[src/rtl/prescaler_sched.sv]
// Round-robin scheduler sharing one N-bit prescaler counter among NCH requesters.
// Optional PRESCALER_SCHED_ABORT_EN: dropping req[owner] during LOAD/RUN aborts the job.
module prescaler_sched #(
  parameter int N   = 20,
  parameter int NCH = 4
) (
  input  logic             clk,
  input  logic             reset,
  input  logic [NCH-1:0]   req,
  input  logic [NCH*N-1:0] tc_in,
  output logic [NCH-1:0]   grant,
  output logic [NCH-1:0]   done,
  output logic             busy,
  output logic             q,
  output logic [N-1:0]     count
);

  localparam int PW = (NCH > 1) ? $clog2(NCH) : 1;

  typedef enum logic [1:0] {
    S_IDLE = 2'd0,
    S_LOAD = 2'd1,
    S_RUN  = 2'd2,
    S_DONE = 2'd3
  } state_t;

  state_t         r_state, w_state_nxt;
  logic [PW-1:0]  r_owner, w_owner_nxt;
  logic [PW-1:0]  r_rr_ptr, w_rr_ptr_nxt;
  logic [N-1:0]   r_tc, w_tc_nxt;
  logic [N-1:0]   r_count, w_count_nxt;
  logic [NCH-1:0] r_grant, w_grant_nxt;
  logic [NCH-1:0] r_done, w_done_nxt;
  logic           r_q, w_q_nxt;

  logic           w_found;
  logic [PW-1:0]  w_pick;
  logic [PW-1:0]  w_owner_inc;

  // Channel index (base + off) wrapped modulo NCH; off is always below NCH.
  function automatic logic [PW-1:0] wrap_add(input logic [PW-1:0] base, input int unsigned off);
    int unsigned s;
    s = 32'(base) + off;
    if (s >= 32'(NCH)) s = s - 32'(NCH);
    return PW'(s);
  endfunction

  assign w_owner_inc = wrap_add(r_owner, 1);

  // First requesting channel at or after the round-robin pointer.
  always_comb begin
    w_found = 1'b0;
    w_pick  = r_rr_ptr;
    for (int k = 0; k < NCH; k++) begin
      if (!w_found && req[wrap_add(r_rr_ptr, k)]) begin
        w_found = 1'b1;
        w_pick  = wrap_add(r_rr_ptr, k);
      end
    end
  end

  // NOTE: every signal driven here gets a default first, so no path can leave
  // one unassigned and infer a latch.
  always_comb begin
    w_state_nxt  = r_state;
    w_owner_nxt  = r_owner;
    w_rr_ptr_nxt = r_rr_ptr;
    w_tc_nxt     = r_tc;
    w_count_nxt  = r_count;
    w_grant_nxt  = r_grant;
    w_done_nxt   = '0;
    w_q_nxt      = r_q;

    unique case (r_state)
      S_IDLE: begin
        w_grant_nxt = '0;
        w_count_nxt = '0;
        w_q_nxt     = 1'b0;
        if (w_found) begin
          w_state_nxt          = S_LOAD;
          w_owner_nxt          = w_pick;
          w_grant_nxt[w_pick]  = 1'b1;
        end
      end

      S_LOAD: begin
        w_tc_nxt    = tc_in[r_owner*N +: N];
        w_count_nxt = '0;
        w_state_nxt = S_RUN;
        // q follows the count it will show next cycle: 0 >= tc/2 only for tc < 2.
        w_q_nxt     = ((w_tc_nxt >> 1) == '0);
      end

      S_RUN: begin
        if (r_count == r_tc) begin
          w_state_nxt = S_DONE;
          w_done_nxt  = r_grant;
        end else begin
          w_count_nxt = r_count + N'(1);
        end
        w_q_nxt = (w_count_nxt >= (r_tc >> 1));
      end

      S_DONE: begin
        w_state_nxt  = S_IDLE;
        w_rr_ptr_nxt = w_owner_inc;
        w_grant_nxt  = '0;
        w_count_nxt  = '0;
        w_q_nxt      = 1'b0;
      end
    endcase

`ifdef PRESCALER_SCHED_ABORT_EN
    // Owner withdrew its request before completion: drop the job silently.
    if ((r_state == S_LOAD || r_state == S_RUN) && !req[r_owner]) begin
      w_state_nxt  = S_IDLE;
      w_rr_ptr_nxt = w_owner_inc;
      w_grant_nxt  = '0;
      w_done_nxt   = '0;
      w_count_nxt  = '0;
      w_q_nxt      = 1'b0;
    end
`else
`endif
  end

  // NOTE: state registers use non-blocking assignments so every register
  // samples the values from before this edge, independent of statement order.
  always_ff @(posedge clk) begin
    if (reset) begin
      r_state  <= S_IDLE;
      r_owner  <= '0;
      r_rr_ptr <= '0;
      r_tc     <= '0;
      r_count  <= '0;
      r_grant  <= '0;
      r_done   <= '0;
      r_q      <= 1'b0;
    end else begin
      r_state  <= w_state_nxt;
      r_owner  <= w_owner_nxt;
      r_rr_ptr <= w_rr_ptr_nxt;
      r_tc     <= w_tc_nxt;
      r_count  <= w_count_nxt;
      r_grant  <= w_grant_nxt;
      r_done   <= w_done_nxt;
      r_q      <= w_q_nxt;
    end
  end

  assign grant = r_grant;
  assign done  = r_done;
  assign busy  = (r_state != S_IDLE);
  assign q     = r_q;
  assign count = r_count;

endmodule

[config.mk]
export PLATFORM = asap7
export DESIGN_NAME = prescaler_sched
export DESIGN_NICKNAME = d
export VERILOG_FILES = /design/src/rtl/prescaler_sched.sv
export SDC_FILE = /design/constraint.sdc
export NUM_CORES = 1
export LEC_CHECK = 0
export BUFFER_PORTS_ARGS = -buffer_cell BUFx4_ASAP7_75t_R
export CAP_MARGIN = 20
export CELL_PAD_IN_SITES_DETAIL_PLACEMENT = 2
export CELL_PAD_IN_SITES_GLOBAL_PLACEMENT = 2
export CORE_ASPECT_RATIO = 0.7
export CORE_MARGIN = 2
export CORE_UTILIZATION = 30
export CORNER = TC
export CTS_BUF_LIST = BUFx4_ASAP7_75t_R
export DETAILED_ROUTE_END_ITERATION = 10
export MAX_ROUTING_LAYER = M5
export PLACE_DENSITY = 0.85
export SYNTH_ARGS = -nofsm -noshare
export SYNTH_HDL_FRONTEND = slang
export SYNTH_SLANG_ARGS = --single-unit
[constraint.sdc]
# times in ps, capacitances in fF
create_clock -name clk -period 620 [get_ports clk]
set_input_delay 124 -clock clk [delete_from_list [all_inputs] [get_ports clk]]
set_output_delay 124 -clock clk [all_outputs]
set_load 1 [all_outputs]
# Word level (Yosys, flattened, before mapping)
# Cells that the tools add are included.
[totals] ff_bits=55 out_inout_bits=30
[op_classes] reduce_logical=16 addsub=10 shift=1 mul=1 magnitude_cmp=12 bitwise=2 n_eq_ne=6 muxes=32
[ops] cell="$shiftx 80x8->20" count=1
[ops] cell="$mux 20" count=2
[ops] cell="$pmux 20 s2" count=1
[ops] cell="$mux 2" count=11
[ops] cell="$add 20x1->20 const B" count=1
[ops] cell="$eq 20x20->1" count=1
[ops] cell="$ge 20x19->1" count=1
[ops] cell="$logic_not 20->1" count=1
[ops] cell="$lt 2x3->1 const B" count=5
[ops] cell="$ge 3x3->1 const B" count=4
[ops] cell="$sub 2x1->2 const B" count=5
[ops] cell="$mux 1" count=9
[ops] cell="$bmux 1 s2" count=4
[ops] cell="$pmux 2 s4" count=1
[ops] cell="$pmux 4 s2" count=1
[ops] cell="$add 2x1->3 const B" count=2
[ops] cell="$add 2x2->3 const B" count=2
[ops] cell="$reduce_or 3->1" count=2
[ops] cell="$mul 2x3->5 const B" count=1
[ops] cell="$eq 2x2->1 const B" count=2
[ops] cell="$logic_and 1x1->1" count=4
[ops] cell="$mux 4" count=1
[ops] cell="$ne 2x2->1 const B" count=2
[ops] cell="$reduce_and 2->1" count=2
[ops] cell="other kinds (10)" count=14

# Depth between registers and ports, before layout
# Gate-level depths: netlist of run 1.
[depth] word_depth=20 ltp_mapped=14 ltp_nobuf=11

# Worst setup path before layout of run 1
# No wires, ideal clock.
[synth_path] path_type="reg2reg" startpoint="register r_count[3] (netlist: count[3])" endpoint="register r_q (netlist: q)" setup_slack_ps=147.3 period_less_slack_ps=472.7 stages_incl_launch_ff=15 arrival_ps=466.4 cell_sequence="DFFHQNx1 BUFx6f OR5x1 OR3x1 OR2x2 AO21x1 BUFx6f OR5x1 BUFx3 NOR2x1 XNOR2x2 OA21x2 OR3x1 OA21x2 AO32x1"
[synth_via] elab_chain_len=5 elab_cells_between_ends=6 classes_between="add/sub (1); order compare (1); eq/ne (1); mux (3)"
[synth_lines] item="start: declaration" line_no="31" text="logic [N-1:0] r_count, w_count_nxt;"
[synth_lines] item="start signal: assignment" line_no="144" text="r_count <= w_count_nxt;"
[synth_lines] item="$add 20x1->20 / $eq 20x20->1 (equally long branches)" line_no="99, 95"
[synth_lines] item="$mux 20 *" line_no="95" text="if (r_count == r_tc) begin"
[synth_lines] item="$mux 20 *" line_no="74" text="unique case (r_state)"
[synth_lines] item="$ge 20x19->1 *" line_no="101" text="w_q_nxt = (w_count_nxt >= (r_tc >> 1));"
[synth_lines] item="$pmux 1 s3 *" line_no="74"
[synth_lines] item="end signal: assignment" line_no="147" text="r_q <= w_q_nxt;"
[synth_lines] item="end: declaration" line_no="34" text="logic r_q, w_q_nxt;"
# Every way passes the cells marked *; elsewhere a longest branch is shown, timed or not. The select of a mux whose other input is x is not followed.
# A chain may end at the register's enable or synchronous reset.

# Final worst setup path of run 1
[layout_path] startpoint="register r_count[2] (netlist: count[2])" endpoint="register r_q (netlist: q)"
# The elaborated chain is that of the path after synthesis.

==> run metrics, run 1 <==
Pint 200 uW; reg2reg end q; number of max-cap violations 0; DR vias 4866; Worst Skew 5.15 ps; Placed Cells 692; die height 15.9 um; Post-CTS Setup Inserts 0; GR Overflow Total 0; GR Layer Usage M4 4.71%; Crit Path Category reg2reg; R2R Path Start count[2]; worst vdd ir 0.00123 V; simple-gate portion of the synthesized area 23.5%; die area 335 um^2; Mapped Nets 604; most used flip-flop cell after synthesis DFFHQNx1; Max H-tree Level 2; Warnings, synthesis 1; DRT iter0 DRCs 123; Clk Latency, worst-skew pair 62 ps; post-route ant nets 0; top cell type's share of synthesized area 26.3%; first-pass GRT wire length 2.61 mm; crit share post-route 83.6%; CP startpoint count[2]; vias in the first global route 4734; Non-Filler Instances 700; Leak 71.8 nW; GPL Wtd Cong 0.637; CP required 680 ps; Ports 116; Syn Std Cell Area 60.9 um^2; largest net degree at the start of global routing 42; Clk pwr share 17.8%; post-synthesis sequential area ratio 26.3%; first drt pass iteration count 4; most frequent cells in the layout 120 x BUFx4, 84 x INVx1, 54 x DFFHQNx1; part of the power in combinational logic 40.4%; commonest non-fill, non-tap cell in the layout BUFx4; final hold viol count 0; xor/xnor cell area share of the yosys netlist 12.4%; fillers 1190; Diodes inserted 0; global-route track usage on M2 14.0%; clock sinks 55; Hold Crit Endpoint grant[2]; CORE AREA 197 um^2; CP Max Fanout 9; WP data arrival 578 ps; Mapped Cells 518; Buffers on Ports 115; vias per cell 6.95; asr flop ratio synth 0%; hold-fix buffers at CTS 0; status finished, final reports clean; Compound-Gate Fraction of Synth Area 26.5%; final WL 1.71 mm; Area growth, synth to finish 21.5%; power per cell area 4120 mW/mm^2; min Tclk post-route 518 ps; hpwl dp 1.47 mm; M3 Use GR 10.2%; Clock Path Buffers 2; final setup fails 0; Nets 699; CTS resizes 0; Reg power frac 41.8%; Psw 105 uW; Tightest Pin Transition 171 ps; worst hold stages 1; HP Start grant[2]; layout cell share with drive strength beyond 1 46.9%; nature of the critical path endpoint flop; FP Rows 43; CP Launch Type flop; RSZ-0062 raised after global routing no; post-synthesis adder-cell area fraction 1.29%; post-layout util 37.6%; max frequency 1.93 GHz; grt peak-use layer M2; post-route setup TNS 0 ps; Tightest Hold Check Type reg2reg; Reg2Reg Depth 11; syn avg cell area 0.118 um^2; CTS buffer count 5; width of the die 21.0 um; cell taking the most area after synthesis DFFHQNx1; CTS root buf BUFx4; Clock Pin Slew Worst Setup and Hold Paths 33 ps; Switching Fraction 34.4%; flops & latches, synth 55; Initial Utilization 31.0%; Final Max Tran Viols 0; DRC viols 0; count of different cell masters after synthesis 38; DR WL/cell 2.44 um; ranking of synthesized cells by area DFFHQNx1 26%, OA211x2 8.6%, XNOR2x2 8.2%, NAND2x1 7.5%, INVx1 6.0%; largest family of logic cells by synthesized area compound AO/OA/AOI/OAI gates; CTS tree built; total track usage 8.02%; slew margin rel. 46.7%; setup slack, reg-to-reg 102 ps
## state kept, by name, indices dropped and copies added, names as in the netlist
register  flops
count        20
done          4
grant         4
q             1
r_owner       2
r_rr_ptr      2
r_state       2
r_tc         20
## metrics by stage
| stage | area [um^2] | setup WS (ps) | power [mW] | hold WS, ps |
|---|---|---|---|---|
| final | 74.0 | 102 | 0.305 | 52.2 |
| after detailed placement | 73.0 | 108 | 0.256 | 53.1 |
| after global placement | 73.0 | 119 | 0.254 | 52.8 |
| after global routing | 74.0 | 91.1 | 0.317 | 53.3 |
| after floorplan | 60.9 | 147 | 0.228 | 50.9 |
| after CTS | 74.0 | 103 | 0.307 | 52.6 |
## worst max-delay path, stage by stage (launching register included)
cell and delay, ps:
DFFHQNx1 86, OR5x1 66, OR3x1 37, OR2x2 26, AO21x1 42, OR5x1 77, NOR2x1 19, XNOR2x2 44
OA21x2 27, OR3x1 33, OA21x2 25, AO32x1 31
## cell type report
cell class	count	area, um^2	area share [%]
timing repair buffer	118	12.0	16.2
multi-input combinational	349	38.8	52.4
sequential	55	16.1	21.7
tap	86	2.51	3.39
clock buffer	5	0.510	0.689
inverter	84	3.67	4.96
clock inverter	3	0.481	0.650
## power groups by stage
stage	clock network [mW]	logic, mW	registers (mW)
5_1_grt	0.0585	0.130	0.128
4_1_cts	0.0555	0.124	0.127
3_5_place_dp	0	0.124	0.132
3_3_place_gp	0	0.122	0.132
2_1_floorplan	0	0.100	0.128
6_report	0.0542	0.123	0.127
## logic make-up after synthesis
family                     Yosys count
AOI/OAI and AO/OA                  140
xor gates and xnor gates            47
adders and majority gates            6
buffers and inverters              114
DFF                                 55
and+or+nand+nor                    156
## worst max path at each step
stage | cells after the start | to | slack [ps]
after floorplan | 14 | q | 147
after global placement | 11 | q | 119
after detailed placement | 11 | q | 108
after CTS | 11 | q | 103
after global routing | 11 | q | 91
final | 11 | q | 102
## Yosys cell counts (2+ instances only)
| cell | instances |
|---|---|
| OA31x2 | 2 |
| OAI21x1 | 25 |
| OAI22x1 | 4 |
| DFFHQNx1 | 55 |
| AO21x1 | 37 |
| AOI21x1 | 2 |
| AOI211x1 | 4 |
| BUFx2 | 26 |
| OA21x2 | 7 |
| XNOR2x2 | 31 |
| NOR3x1 | 4 |
| AND2x2 | 26 |
| AO33x2 | 2 |
| AND4x1 | 6 |
| OR4x1 | 5 |
| OR5x1 | 2 |
| AND3x1 | 15 |
| BUFx6f | 3 |
| INVx1 | 84 |
| OR2x2 | 25 |
| NOR2x1 | 3 |
| AND5x1 | 3 |
| AO32x1 | 2 |
| OR3x1 | 14 |
| NAND2x1 | 52 |
| OA211x2 | 45 |
| MAJx2 | 6 |
| AO22x1 | 3 |
| AO221x1 | 3 |
| XOR2x2 | 14 |
## routing by layer
metal | share of wire, % | routed length, um | vias to the layer above
M1 | - | - | 1923
M7 | 0 | 0 | -
M2 | 40 | 688 | 2606
M6 | 0 | 0 | 0
M4 | 16 | 278 | 63
M5 | 4.0 | 68 | 0
M3 | 39 | 672 | 274
Power figures use the tool's default switching activity.
==> run 2: changes to the inputs <==
clock period = 526 ps   (was 620 ps; I/O delays follow)
==> run metrics, run 2 (same netlist as run 1, synthesis figures left out) <==
FP Rows 43 (unchanged); final setup fails 0 (unchanged); CP required 589 ps (-90 ps); Psw 126 uW (+20%); worst vdd ir 0.00125 V (+1.4%); Clk Latency, worst-skew pair 62 ps (about the same); Pwr Total 363 uW (+19%); Clock Path Buffers 2 (unchanged); die height 15.9 um (unchanged); Buffers on Ports 115 (unchanged); RSZ-0062 raised after global routing no; vias per cell 6.91 (-0.54%); total track usage 8.33% (+0.31 points); Post-CTS Setup Inserts 0 (unchanged); vias in the first global route 4867 (+2.8%); nature of the critical path endpoint flop; post-route ant nets 0 (unchanged); Clock Pin Slew Worst Setup and Hold Paths 33 ps (about the same); Crit Path Category reg2reg; first-pass GRT wire length 2.68 mm (+2.8%); Nets 707 (+1.1%); CTS tree built; Clk pwr share 18.1% (+0.3 points); min Tclk post-route 489 ps (-29.0 ps); Worst Skew 4.07 ps (-1.07 ps); hold-fix buffers at CTS 0 (unchanged); status finished, final reports clean; part of the power in combinational logic 40.9% (+0.5 points); CORE AREA 197 um^2 (unchanged); DR WL/cell 2.49 um (+1.9%); M2 Wirelength 729 um (+6.0%); CP Launch Type flop; Switching Fraction 34.6% (+0.24 points); Tightest Pin Transition 177 ps (+6.23 ps); Detail Route M3 WL 715 um (+6.4%); Reg power frac 41.0% (-0.8 points); clock sinks 55 (unchanged); Max H-tree Level 2 (unchanged); M4 WL 250 um (-10%); WP data arrival 552 ps (-25 ps); GPL Wtd Cong 0.627 (-1.7%); layout cell share with drive strength beyond 1 47.6% (+0.68 points); Setup WS pre-CTS 44.9 ps (-63.3 ps); width of the die 21.0 um (unchanged); first drt pass iteration count 4 (unchanged); post-route setup TNS 0 ps (unchanged); setup slack after layout 37.0 ps (-65.0 ps); Ports 116 (unchanged); GR Overflow Total 0 (unchanged); Initial Utilization 31.0% (unchanged); CTS buffer count 5 (unchanged); DR vias 4895 (+0.60%); DRC viols 0 (unchanged); Area growth, synth to finish 22.4%; most frequent cells in the layout 120 x BUFx4, 84 x INVx1, 54 x DFFHQNx1; Pint 237 uW (+19%); CP Max Fanout 6 (-3); CTS resizes 0 (unchanged); DRT iter0 DRCs 91 (-26%); hpwl dp 1.51 mm (+2.8%); Tightest Hold Check Type reg2reg; CTS root buf BUFx4; max frequency 2.04 GHz (+5.9%); power per cell area 4870 mW/mm^2 (+18%); final WL 1.76 mm (+3.0%); Diodes inserted 0 (unchanged); fillers 1210 (+1.7%); setup slack, reg-to-reg 37 ps (-65 ps); largest net degree at the start of global routing 51 (+21%); Leak 73.4 nW (+2.2%); final hold viol count 0 (unchanged); commonest non-fill, non-tap cell in the layout BUFx4; number of max-cap violations 0 (unchanged); crit share post-route 93.0% (+9.4 points); Final Max Tran Viols 0 (unchanged); die area 335 um^2 (unchanged); slew margin rel. 44.7% (-1.9 points)
-- run 2: cell types whose count changed in the layout (fill, tap and decap cells not counted), sizes merged --
| cell | previous run | this run |
|---|---|---|
| BUF | 123 | 131 |
| CKINVDC | 1 | 0 |
| INV | 86 | 87 |
-- run 2: per-layer routing --
metal  up-vias  part of all wire [%]  global-route usage, %
M1        1939                     -                      -
M2        2667                    41                   14.5
M3         230                    41                   11.0
M4          59                    14                   4.47
M5           0                   3.6                   1.61
M6           0                     0                      -
M7           -                     0                      -
-- run 2: power groups by stage --
stage | combinational [mW] | sequential (mW) | clock [mW]
after floorplan | 0.118 | 0.151 | 0
after global placement | 0.147 | 0.154 | 0
after detailed placement | 0.149 | 0.154 | 0
after CTS | 0.150 | 0.149 | 0.0667
after global routing | 0.157 | 0.150 | 0.0699
final | 0.148 | 0.149 | 0.0657
-- run 2: worst max-delay path, cell delays in order (launching register included) --
cell and delay, ps:
DFFHQNx1 77, OR5x1 63, OR3x1 36, OR2x2 26, AO21x1 25, OR5x1 72, NOR2x1 21, XNOR2x2 45
OA21x2 28, OR3x1 35, OA21x2 26, AO32x1 32
-- run 2: final cells by class --
cell class	count	area, um^2	share of cell area (%)
multi-input combinational	349	38.8	52.0
sequential	55	16.1	21.5
timing repair buffer	126	12.8	17.1
inverter	84	3.67	4.93
tap	86	2.51	3.36
clock buffer	5	0.510	0.684
clock inverter	3	0.292	0.391
-- run 2: per-stage QoR --
stage                     cells  instance area (um^2)  hold WS (ps)  util [%]
after floorplan             518                  60.9          50.9         -
after global placement      700                  73.8          52.8      37.5
after detailed placement    700                  73.8          52.6      37.5
after CTS                   708                  74.6          52.2      37.9
after global routing        708                  74.6          54.1      37.9
final                       708                  74.6          51.9      37.9
-- run 2: final timing paths --
check,cells after the start,startpoint,endpoint
setup / recovery,11,count[4],q
hold reg to reg,1,grant[0],grant[0]
setup reg to reg,11,count[4],q
hold / removal,1,grant[0],grant[0]
